===== config.mk =====
export PLATFORM = ihp-sg13g2
export DESIGN_NAME = vde_sprite_renderer
export DESIGN_NICKNAME = d
export VERILOG_FILES = /design/src/rtl/vde_sprite_renderer.sv
export SDC_FILE = /design/constraint.sdc
export NUM_CORES = 1
export LEC_CHECK = 0
export BUFFER_PORTS_ARGS = -buffer_cell sg13g2_buf_1
export CAP_MARGIN = 20
export CORE_ASPECT_RATIO = 1.4
export CORE_MARGIN = 22
export CORE_UTILIZATION = 45
export CTS_CLUSTER_SIZE = 5
export DETAILED_ROUTE_END_ITERATION = 12
export PLACE_DENSITY = 0.69
export SLEW_MARGIN = 20
export SYNTH_ARGS = -nofsm -noshare
export SYNTH_HDL_FRONTEND = slang
export SYNTH_SLANG_ARGS = --single-unit

===== constraint.sdc =====
create_clock -name clk_i -period 1.4 [get_ports clk_i]
set_input_delay 0 -clock clk_i [delete_from_list [all_inputs] [get_ports clk_i]]
set_output_delay 0 -clock clk_i [all_outputs]
set_load 0.02 [all_outputs]

===== src/rtl/vde_sprite_renderer.sv =====
// Sprite row renderer: fetches one 8-pixel tile row per accepted map entry and
// streams it MSB-first as 1-bit pixels, with a one-row buffer for gapless output.
module vde_sprite_renderer #(
    parameter int MAP_WIDTH = 80
) (
    input  logic        clk_i,
    input  logic        rstn_i,
    input  logic        frame_start,
    input  logic        sprite_valid_i,
    output logic        sprite_ready_o,
    input  logic [8:0]  sprite_data_i,
    input  logic [3:0]  sprite_row_i,
    output logic [11:0] tile_mem_addr_o,
    output logic        tile_mem_fetch_o,
    input  logic [7:0]  tile_mem_data_i,
    input  logic        tile_mem_done_i,
    output logic        pixel_valid_o,
    input  logic        pixel_ready_i,
    output logic        pixel_o,
    output logic        pixel_eol_o,
    output logic        dbg_state_o
);

    localparam int COL_W = (MAP_WIDTH > 1) ? $clog2(MAP_WIDTH) : 1;
    localparam logic [COL_W-1:0] COL_LAST = COL_W'(MAP_WIDTH - 1);

    typedef enum logic {
        S_IDLE  = 1'b0,
        S_FETCH = 1'b1
    } fetch_state_t;

    fetch_state_t     r_state;
    fetch_state_t     w_state_nxt;

    logic [COL_W-1:0] r_col;
    logic             r_eol_tag;
    logic [11:0]      r_addr;
    logic [7:0]       r_buf_data;
    logic             r_buf_full;
    logic             r_buf_eol;
    logic [7:0]       r_shift_reg;
    logic [2:0]       r_bit_cnt;
    logic             r_shift_valid;
    logic             r_shift_eol;

    logic             w_fetch;
    logic             w_sprite_hs;
    logic             w_done_hs;
    logic             w_pix_hs;
    logic             w_last_bit;
    logic             w_load;

    // Handshakes transfer on a rising edge where valid and ready are both high;
    // frame_start on that edge cancels any sprite or memory transfer.
    assign w_fetch        = (r_state == S_FETCH);
    assign sprite_ready_o = ~w_fetch & ~r_buf_full;
    assign w_sprite_hs    = sprite_valid_i & sprite_ready_o & ~frame_start;
    assign w_done_hs      = w_fetch & tile_mem_done_i;
    assign w_pix_hs       = r_shift_valid & pixel_ready_i;
    assign w_last_bit     = (r_bit_cnt == 3'd7);
    assign w_load         = r_buf_full & (~r_shift_valid | (w_pix_hs & w_last_bit));

    assign tile_mem_fetch_o = w_fetch;
    assign tile_mem_addr_o  = r_addr;
    assign pixel_valid_o    = r_shift_valid;
    assign pixel_o          = r_shift_reg[7];
    assign pixel_eol_o      = r_shift_valid & r_shift_eol & w_last_bit;
    assign dbg_state_o      = r_state;

    always_ff @(posedge clk_i or negedge rstn_i) begin
        if (!rstn_i) begin
            r_state <= S_IDLE;
        end else begin
            r_state <= w_state_nxt;
        end
    end

    always_comb begin
        w_state_nxt = r_state;
        case (r_state)
            S_IDLE:  if (w_sprite_hs) w_state_nxt = S_FETCH;
            S_FETCH: if (tile_mem_done_i) w_state_nxt = S_IDLE;
            default: w_state_nxt = S_IDLE;
        endcase
        if (frame_start) begin
            w_state_nxt = S_IDLE;
        end
    end

    // The eol tag travels with the row so it survives buffering and stalls.
    always_ff @(posedge clk_i or negedge rstn_i) begin
        if (!rstn_i) begin
            r_col     <= '0;
            r_eol_tag <= 1'b0;
            r_addr    <= '0;
        end else if (frame_start) begin
            r_col <= '0;
        end else if (w_sprite_hs) begin
            r_addr    <= {sprite_data_i, sprite_row_i[2:0]};
            r_eol_tag <= (r_col == COL_LAST);
            r_col     <= (r_col == COL_LAST) ? '0 : r_col + 1'b1;
        end
    end

    always_ff @(posedge clk_i or negedge rstn_i) begin
        if (!rstn_i) begin
            r_buf_data <= '0;
            r_buf_full <= 1'b0;
            r_buf_eol  <= 1'b0;
        end else if (frame_start) begin
            r_buf_full <= 1'b0;
        end else if (w_done_hs) begin
            r_buf_data <= tile_mem_data_i;
            r_buf_full <= 1'b1;
            r_buf_eol  <= r_eol_tag;
        end else if (w_load) begin
            r_buf_full <= 1'b0;
        end
    end

    always_ff @(posedge clk_i or negedge rstn_i) begin
        if (!rstn_i) begin
            r_shift_reg   <= '0;
            r_bit_cnt     <= '0;
            r_shift_valid <= 1'b0;
            r_shift_eol   <= 1'b0;
        end else if (frame_start) begin
            r_bit_cnt     <= '0;
            r_shift_valid <= 1'b0;
        end else if (w_load) begin
            r_shift_reg   <= r_buf_data;
            r_shift_eol   <= r_buf_eol;
            r_bit_cnt     <= '0;
            r_shift_valid <= 1'b1;
        end else if (w_pix_hs) begin
            if (w_last_bit) begin
                r_shift_valid <= 1'b0;
            end else begin
                r_shift_reg <= {r_shift_reg[6:0], 1'b0};
                r_bit_cnt   <= r_bit_cnt + 3'd1;
            end
        end
    end

endmodule

# == Yosys cells after proc, flatten, opt, wreduce, memory -nomap -nowiden ==
# Cells that the tools add are included.
# totals
in_bits,27
out_inout_bits,18
regBits,44
# classes
n_bitwise,14
n_reduce_logical,11
add_sub_neg,2
eq_ne,4
muxes,21
# ops
cell,n
$mux 8,3
$mux 7,3
$mux 3,4
$mux 1,10
$reduce_and 2->1,5
$and 1x1->1,9
$reduce_bool 3->1,3
$add 7x1->7 const B,1
$eq 7x7->1 const B,1
$not 1->1,4
$reduce_bool 2->1,2
$add 3x1->3 const B,1
$eq 3x3->1 const B,1
$ne 3x2->1 const B,1
$reduce_and 3->1,1
$ne 2x1->1 const B,1
$pmux 1 s2,1
$or 1x1->1,1

# == Depth between registers and ports, before layout ==
# Gate-level depths: netlist of run 1.
# logic_depth
ltp_word,7
ltp_mapped,6
mapped_depth_nobuf,4

# == Worst setup path before layout of run 1 ==
# No wires, ideal clock.
# synth_path
path_type,register to register
start,reg r_state (netlist: dbg_state_o)
end,reg r_addr[10] (netlist: tile_mem_addr_o[10])
slack_ps,431
path_buffers,2
stages_incl_launch_ff,6
arrival_ps,850
t_required_ps,1281
path_cell_list,dfrbpq_1 nor2_2 nand3_1 buf_4 buf_16 mux2_1
# synth_between
elab_chain_cells,5
# synth_rtl
item,line_no,source
from (decl),32,fetch_state_t r_state;
from (signal assigned),74,r_state <= w_state_nxt;
$not 1->1,n/a,
$and 1x1->1,56,assign sprite_ready_o = ~w_fetch & ~r_buf_full;
named net sprite_ready_o,10,"output logic sprite_ready_o,"
$and 1x1->1 (2 in a row),57,assign w_sprite_hs = sprite_valid_i & sprite_ready_o & ~frame_start;
$reduce_and 2->1 (no line),n/a,
to (signal assigned),99,"r_addr <= {sprite_data_i, sprite_row_i[2:0]};"
to (decl),37,logic [11:0] r_addr;
# The timed path passes the listed nets, and every way through them passes these cells.
# A chain may end at the register's enable or synchronous reset.

# == Worst setup path after layout of run 1 ==
# layout_path
start,in frame_start
end,reg r_buf_data[6]
# layout_between
elab_chain_cells,2
# layout_rtl
item,line_no,source
from (decl),8,"input logic frame_start,"
$not 1->1 (no line),n/a,
$reduce_and 2->1 (no line),n/a,
to (signal assigned),113,r_buf_data <= tile_mem_data_i;
to (decl),38,logic [7:0] r_buf_data;
# Every way passes these cells.

==> reports/metrics.cfg, run 1 <==
[pwr]
power_leakage_nw = 228
p_per_area_nw_per_um2 = 663
ir_worst_vdd_mv = 2.80
power_mw = 2.87

[yosys]
synthTopCellsByArea = dfrbpq_1 61%, mux2_1 9.8%, nor2_1 3.5%
synth_nets = 190
ys_seq_elements = 44
synthXorXnorAreaFrac_pct = 2.47
yosysMostFrequentCell = dfrbpq_1
yosysUniqueCellTypes = 28
synth.top_cell.area_share_pct = 61.2
synth_comb_area_leader = multiplexers
synthMuxAreaShare_pct = 12.1
synth_top_area_cell = dfrbpq_1
syn_area_um2 = 3520
postSynthCellCount = 163
synth_simple_gate_area_share_pct = 11.8
synth_compound_area_share_pct = 7.11
synthTopCellsByCount = 44 x dfrbpq_1, 19 x mux2_1, 17 x nor2_1, 15 x inv_1, 8 x a221oi_1
seq_area_frac_synth_pct = 61.2
ys.flop_type = dfrbpq_1
syn_avg_cell_area_um2 = 21.6
ys_warn_count = 1

[run_status]
status = finished clean

[detailed_routing]
drt_iter0_drc = 77
vias = 1420
viasPerCell = 5.77
wirelength_mm = 6.13
drc = 0
antenna_left = 0
drtPass1Iterations = 4
wl_per_cell_um = 24.9

[global_route]
grt_max_degree = 9
grt_pass1_wl_mm = 9.63
grt_usage_pct = 5.06
overflow = 0
antenna_found_initial = 0
grt_pass1_vias = 1488

[final_layout]
register_area_um2 = 2160
nNetsFinal = 271
diodes = 0
multi_input_area_um2 = 1180
largest_register_ffs = 12
drive_gt1_share_pct = 6.10
syn_to_final_growth_pct = 23.0
fillCellCount = 405
finalInstanceArea_um2 = 4330

[clock_network]
clockRootBuffer = buf_4
cts-buffers-inserted = 9
cts_sinks = 44
path_clk_slew_ps = 40
cts_max_level = 3
insertion_delay_ps = 220
cts_setup_buffers = 0
clockBufferDepth = 2
tritoncts = done

[hold_path]
hold_class = input pin to async pin

[sta]
max_slew_margin_pct = 90.8
rsz0062_at_grt = no
final_hold_viol_count = 0
period_share_pct = 79.2
tightest_slew_ps = 230
period_minus_slack_ps = 1110
slew_viol_final = 0
max_freq_ghz = 0.902
setup_tns_ps = 0
clock_skew_ps = 3.01
drv_fanout = 0
setup_viol = 0

[placement]
place_congestion = 0.505
port_buffers = 43
placed_cell_area_um2 = 3820
dp_hpwl_mm = 4.57

[floorplan]
initial_core_util_pct = 46.4
die_w_um = 119
rows = 27
die_h_um = 149
core_area_um2 = 7590
die-area_um2 = 17700
tapCellCount = 0
pin_count = 45

[worst_setup_path]
path_max_fanout = 7
r2r-end = tile_mem_addr_o[0]$_DFFE_PN0P_
regToRegStartpoint = r_buf_full$_DFFE_PN0P_
endpoint_kind = register
critPathKind = input pin to register
r2r.worst_path.cells = 4
start_kind = input pin
rrSetupSlack_ps = 300
arrival_ps = 1220
critPathRequiredTime_ps = 1510

[job]
maxCapViolations = 0

[power breakdown]
group / internal (mW) / switching (mW) / total [mW]
registers: 1.94 / 0.0615 / 2.01
clock network: 0.245 / 0.269 / 0.513
logic: 0.180 / 0.171 / 0.351
[timing repair]
action,CTS,global route
hold buffers,22,0
hold endpoints to repair,24,0
resized for setup,0,0
endpoints found under the setup margin,0,0
[cell families (layout without fill, tap and decap cells)]
family | after synthesis | in the layout
simple gates | 46 | 46
flops | 44 | 44
buf+inv | 23 | 106
compound gates | 21 | 21
xor+xnor | 6 | 6
mux | 23 | 23
[worst max-delay path, cell delays in order]
cell	delay (ps)
dlygate4sd3_1	360
buf_1	140
inv_1	100
nand3_1	220
buf_1	230
mux2_1	170
[how the worst max path moves through the flow]
| stage | from | endpoint | slack, ps | depth (start not counted) |
|---|---|---|---|---|
| after CTS | frame_start | r_buf_data[6]$_DFFE_PN0P_ | 270 | 6 |
| after floorplan | dbg_state_o$_DFF_PN0_ | tile_mem_addr_o[10]$_DFFE_PN0P_ | 430 | 5 |
| final | frame_start | r_buf_data[6]$_DFFE_PN0P_ | 290 | 6 |
| after detailed placement | r_buf_full$_DFFE_PN0P_ | tile_mem_addr_o[0]$_DFFE_PN0P_ | 310 | 4 |
| after global routing | r_buf_full$_DFFE_PN0P_ | tile_mem_addr_o[2]$_DFFE_PN0P_ | 190 | 4 |
| after global placement | r_buf_full$_DFFE_PN0P_ | tile_mem_addr_o[2]$_DFFE_PN0P_ | 320 | 4 |
[per-stage QoR]
stage	std cells	setup WS (ps)	hold slack (ps)	utilization [%]
after floorplan	163	431	49.9	-
after global placement	211	324	190	50.3
after detailed placement	211	311	193	50.3
after CTS	246	272	54.3	57.0
after global routing	246	189	64.3	57.0
final	246	291	61.3	57.0
[layer usage]
metal	GRT usage [%]	wire length, um	up-vias
Metal1	-	-	766
Metal2	14.9	3790	632
Metal3	6.40	2220	22
Metal4	0.0817	110	0
Metal5	0	0	-
[area by class of cell]
class,instances,area share (%)
Multi-Input combinational cell,96,27.1
Clock buffer,9,3.02
Inverter,15,1.89
Clock inverter,4,0.503
Sequential cell,44,49.8
Timing Repair Buffer,78,17.7
[cells in the final DEF (no fill, tap or decap)]
master	Yosys	layout
nor2_2	1	1
nand4_1	4	4
xor2_1	6	6
buf_4	1	9
nand2_1	4	4
nand3b_1	1	1
and3_1	1	1
a21o_1	2	2
and4_1	2	2
and2_1	2	2
a221oi_1	8	8
mux2_1	19	19
dlygate4sd3_1	0	22
a21oi_1	5	5
a21oi_2	1	1
nor2_1	17	17
mux2_2	4	4
o21ai_1	3	3
nor3_1	2	2
nand3_1	7	7
a22oi_1	2	2
nand2b_1	2	2
nor2b_1	1	1
dfrbpq_1	44	44
or3_1	2	2
buf_1	4	56
inv_1	15	19
Power figures use the tool's default switching activity.
==> inputs of run 2 (changes only) <==
==> constraint.sdc (replaced) <==
create_clock -name clk_i -period 1.1 [get_ports clk_i]
set_input_delay 0 -clock clk_i [delete_from_list [all_inputs] [get_ports clk_i]]
set_output_delay 0 -clock clk_i [all_outputs]
set_load 0.02 [all_outputs]
==> run 2 against run 1 <==
Utilization increased by 0.36 points. Sequential share of layout area decreased by 0.31 points. Via count decreased by 0.14%. Sequential power increased by 27%. Cell count increased by 1.6%. Clock skew increased by 0.82 ps. Clock-buffer cell count unchanged. Combinational power increased by 29%. Critical endpoint is now r_col[4]$_DFFE_PN0P_. Largest power group unchanged.
==> reports/metrics.cfg, run 2 (synthesized netlist as in run 1, its figures left out) <==
[run_status]
status = finished clean

[worst_setup_path]
r2r.worst_path.cells = 5
critPathRequiredTime_ps = 1200
path_max_fanout = 7
critPathKind = register to register
arrival_ps = 1110
endpoint_kind = register
start_kind = register

[clock_network]
clockRootBuffer = buf_4
clockBufferDepth = 2
tritoncts = done
cts_sinks = 44
path_clk_slew_ps = 40
cts-buffers-inserted = 9
cts_max_level = 3
insertion_delay_ps = 230
cts_resized = 0

[final_layout]
fillCellCount = 387
nNetsFinal = 275
diodes = 0
fin_cells = 250
final_cell_mix = 57 x buf_1, 44 x dfrbpq_1, 21 x dlygate4sd3_1
multi_input_area_um2 = 1180
largest_register_ffs = 12
final_common_cell = buf_1
drive_gt1_share_pct = 7.60
register_area_um2 = 2160
syn_to_final_growth_pct = 23.8

[placement]
place_congestion = 0.505
dp_cells = 216
port_buffers = 43
place_ws_ps = 116
dp_hpwl_mm = 4.70

[floorplan]
core_area_um2 = 7590
tapCellCount = 0
die-area_um2 = 17700
rows = 27
initial_core_util_pct = 46.4
pin_count = 45
die_h_um = 149
die_w_um = 119

[detailed_routing]
wirelength_mm = 6.13
metal4_length_um = 58
drc = 0
viasPerCell = 5.67
antenna_left = 0
vias = 1418
dr_wl_metal3_mm = 2.25
wl_per_cell_um = 24.5
drtPass1Iterations = 4
drt_iter0_drc = 62
wl_metal2_mm = 3.82

[global_route]
overflow = 0
grt_pass1_vias = 1488
grt_usage_pct = 5.08
grt_max_degree = 9
antenna_found_initial = 0
grt_pass1_wl_mm = 9.58

[sta]
drv_fanout = 0
period_share_pct = 91.6
slew_viol_final = 0
rsz0062_at_grt = no
setup_viol = 0
final_hold_viol_count = 0
layout_setup_ws_ps = 92.6
max_freq_ghz = 0.993
setup_tns_ps = 0
tightest_slew_ps = 208
max_slew_margin_pct = 91.7
clock_skew_ps = 3.83
period_minus_slack_ps = 1010

[pwr]
ir_worst_vdd_mv = 9.00
power_leakage_nw = 231
p_per_area_nw_per_um2 = 838

[job]
maxCapViolations = 0

[hold_path]
hold_class = input pin to register
hold_depth = 2

[run 2: worst max-delay path: stages (launching register included)]
cell and delay, ps:
dfrbpq_1 230, nor2_2 80, buf_1 140, nand3_1 180, or3_1 180, a21oi_1 70
[run 2: metrics by stage]
step / instance area (um^2) / power, mW / hold WS [ps] / util [%]
floorplan: 3520 / 2.82 / 49.9 / -
global placement: 3860 / 2.98 / 189 / 50.9
detailed placement: 3860 / 2.99 / 191 / 50.9
CTS: 4360 / 3.69 / 15.9 / 57.4
global route: 4360 / 3.80 / 21.5 / 57.4
finish: 4360 / 3.65 / 25.8 / 57.4
[run 2: power breakdown]
part / internal [mW] / total (mW) / switching (mW)
logic: 0.232 / 0.453 / 0.221
registers: 2.47 / 2.55 / 0.0755
clock network: 0.311 / 0.650 / 0.339
total: 3.02 / 3.65 / 0.635
[run 2: timing repair]
action | 4_1_cts | 5_1_grt
setup buffers | 0 | 0
hold endpoints to repair | 21 | 0
hold buffers | 21 | 0
[run 2: routing by layer]
layer	vias to the layer above	track usage, %	share of wire (%)
Metal5	-	0	0
Metal4	0	0	0.95
Metal3	20	7.01	37
Metal2	622	14.3	62
Metal1	776	-	-
[run 2: area by class of cell]
type,count,area share [%]
repair buffers,82,18.2
clock inverters,4,0.500
inverters,15,1.87
clock buffers,9,3.00
multi-input cells,96,27.0
flip-flops and latches,44,49.5
[run 2: final timing paths]
check,from,slack (ps),end
worst min register to register,r_eol_tag$_DFFE_PN0P_,290,r_eol_tag$_DFFE_PN0P_
min in group asynchronous,rstn_i,40,r_eol_tag$_DFFE_PN0P_
max in group asynchronous,rstn_i,720,tile_mem_addr_o[1]$_DFFE_PN0P_
worst max register to register,r_buf_full$_DFFE_PN0P_,90,r_col[4]$_DFFE_PN0P_
worst min-delay path,frame_start,30,r_col[6]$_DFFE_PN0P_
worst max-delay path,r_buf_full$_DFFE_PN0P_,90,r_col[4]$_DFFE_PN0P_
==> inputs of run 3 (changes only) <==
--- a/config.mk
+++ b/config.mk
@@ -9,10 +9,9 @@
 export CAP_MARGIN = 20
 export CORE_ASPECT_RATIO = 1.4
 export CORE_MARGIN = 22
-export CORE_UTILIZATION = 45
+export CORE_UTILIZATION = 30
 export CTS_CLUSTER_SIZE = 5
 export DETAILED_ROUTE_END_ITERATION = 12
-export PLACE_DENSITY = 0.69
 export SLEW_MARGIN = 20
 export SYNTH_ARGS = -nofsm -noshare
 export SYNTH_HDL_FRONTEND = slang
==> run 3 against run 2 <==
Worst hold slack better by 24 ps. Combinational power hardly changed. Critical path depth is 1 lower. Worst setup slack better by 28 ps. Clock power is 3% higher. Maximum frequency is 2.8% higher. Via count is 2.2% lower. Routed wire length is 1.2% higher. Non-clock buffer count stayed put. Cell area hardly changed. Clock-buffer cell count stayed put. Utilization is 19 points lower. Critical path type unchanged. Largest cell class unchanged.
==> reports/metrics.cfg, run 3 (synthesized netlist as in run 1, its figures left out) <==
[run_status]
status = finished clean

[sta]
period_minus_slack_ps = 980
setup_viol = 0
max_freq_ghz = 1.02
layout_setup_ws_ps = 120
max_slew_margin_pct = 90.9
tightest_slew_ps = 229
rsz0062_at_grt = no
clock_skew_ps = 2.80
period_share_pct = 89.1
final_hold_viol_count = 0
slew_viol_final = 0
setup_tns_ps = 0
drv_fanout = 0

[worst_setup_path]
regToRegStartpoint = r_buf_full$_DFFE_PN0P_
critPathRequiredTime_ps = 1210
r2r.worst_path.cells = 4
arrival_ps = 1090
path_max_fanout = 8
endpoint_kind = register
start_kind = register
critPathKind = register to register
r2r-end = tile_mem_addr_o[1]$_DFFE_PN0P_
rrSetupSlack_ps = 120

[clock_network]
path_clk_slew_ps = 50
clockBufferDepth = 2
cts_max_level = 3
clockRootBuffer = buf_4
tritoncts = done
cts_setup_buffers = 0
insertion_delay_ps = 230
cts_sinks = 44
cts_resized = 0
cts_hold_buf = 22
cts-buffers-inserted = 9

[floorplan]
initial_core_util_pct = 30.9
die_w_um = 136
die-area_um2 = 23300
rows = 33
die_h_um = 172
tapCellCount = 0
core_area_um2 = 11400
pin_count = 45

[global_route]
overflow = 0
grt_pass1_vias = 1504
antenna_found_initial = 0
grt_usage_pct = 3.95
grt_max_degree = 9
grt_pass1_wl_mm = 9.71

[hold_path]
hold_start = sprite_valid_i
hold_end = dbg_state_o$_DFF_PN0_
hold_class = input pin to register
hold_depth = 3

[pwr]
p_clk_share_pct = 18.2
power_mw = 3.67
ir_worst_vdd_mv = 4.10
switchingPower_uw = 651
power_leakage_nw = 464
switching_share_pct = 17.8
p_int_mw = 3.02
p_per_area_nw_per_um2 = 841
pwr-share-seq_pct = 69.6
pwr-share-comb_pct = 12.3

[detailed_routing]
drc = 0
drtPass1Iterations = 4
wl_per_cell_um = 24.8
drt_iter0_drc = 84
viasPerCell = 5.55
vias = 1387
antenna_left = 0
wirelength_mm = 6.21

[placement]
dp_hpwl_mm = 4.71
port_buffers = 43
place_ws_ps = 128
place_congestion = 0.526

[final_layout]
largest_register_ffs = 12
drive_gt1_share_pct = 6.40
final_common_cell = buf_1
diodes = 0
final_cell_mix = 59 x buf_1, 44 x dfrbpq_1, 22 x dlygate4sd3_1
syn_to_final_growth_pct = 23.9
nNetsFinal = 275

[job]
maxCapViolations = 0

==> run 3: area by class of cell <==
class	count	area, um^2
fillers	702	7010
flip-flops and latches	44	2160
multi-input cells	96	1180
repair buffers	82	797
clock buffers	9	131
inverters	15	81.6
clock inverters	4	21.8
==> run 3: per-layer routing <==
metal | global-route usage [%] | vias up | wire, um
Metal1 | - | 774 | -
Metal4 | 0 | 0 | 26
Metal3 | 5.49 | 7 | 2430
Metal2 | 11.0 | 606 | 3740
Metal5 | 0 | - | 0
==> run 3: worst max-delay path: stages, from the launching register on <==
cell and delay, ps:
dfrbpq_1 240, nor2_2 110, nand3_1 130, buf_1 210, mux2_2 190
==> run 3: how the worst max path moves through the flow <==
stage / from / endpoint / slack (ps) / cells past startpoint
5_1_grt: r_bit_cnt[0]$_DFFE_PN0P_ / r_shift_reg[0]$_DFFE_PN0P_ / 20 / 4
3_5_place_dp: r_buf_full$_DFFE_PN0P_ / tile_mem_addr_o[1]$_DFFE_PN0P_ / 130 / 4
6_report: r_buf_full$_DFFE_PN0P_ / tile_mem_addr_o[1]$_DFFE_PN0P_ / 120 / 4
2_1_floorplan: dbg_state_o$_DFF_PN0_ / tile_mem_addr_o[10]$_DFFE_PN0P_ / 130 / 5
4_1_cts: r_buf_full$_DFFE_PN0P_ / tile_mem_addr_o[1]$_DFFE_PN0P_ / 110 / 4
3_3_place_gp: r_bit_cnt[0]$_DFFE_PN0P_ / r_shift_reg[2]$_DFFE_PN0P_ / 150 / 4
==> run 3: metrics by stage <==
stage | utilization, % | hold WS (ps) | instance area [um^2] | cells
global placement | 33.8 | 190 | 3850 | 215
floorplan | - | 49.9 | 3520 | 163
global route | 38.3 | 53.1 | 4360 | 250
CTS | 38.3 | 39.5 | 4360 | 250
detailed placement | 33.8 | 192 | 3850 | 215
finish | 38.3 | 49.6 | 4360 | 250
==> run 3: power groups by stage <==
| stage | clock, mW | combinational [mW] | sequential (mW) |
|---|---|---|---|
| global placement | 0 | 0.402 | 2.58 |
| floorplan | 0 | 0.205 | 2.62 |
| global route | 0.752 | 0.495 | 2.57 |
| detailed placement | 0 | 0.405 | 2.58 |
| finish | 0.667 | 0.450 | 2.55 |
| CTS | 0.687 | 0.459 | 2.55 |
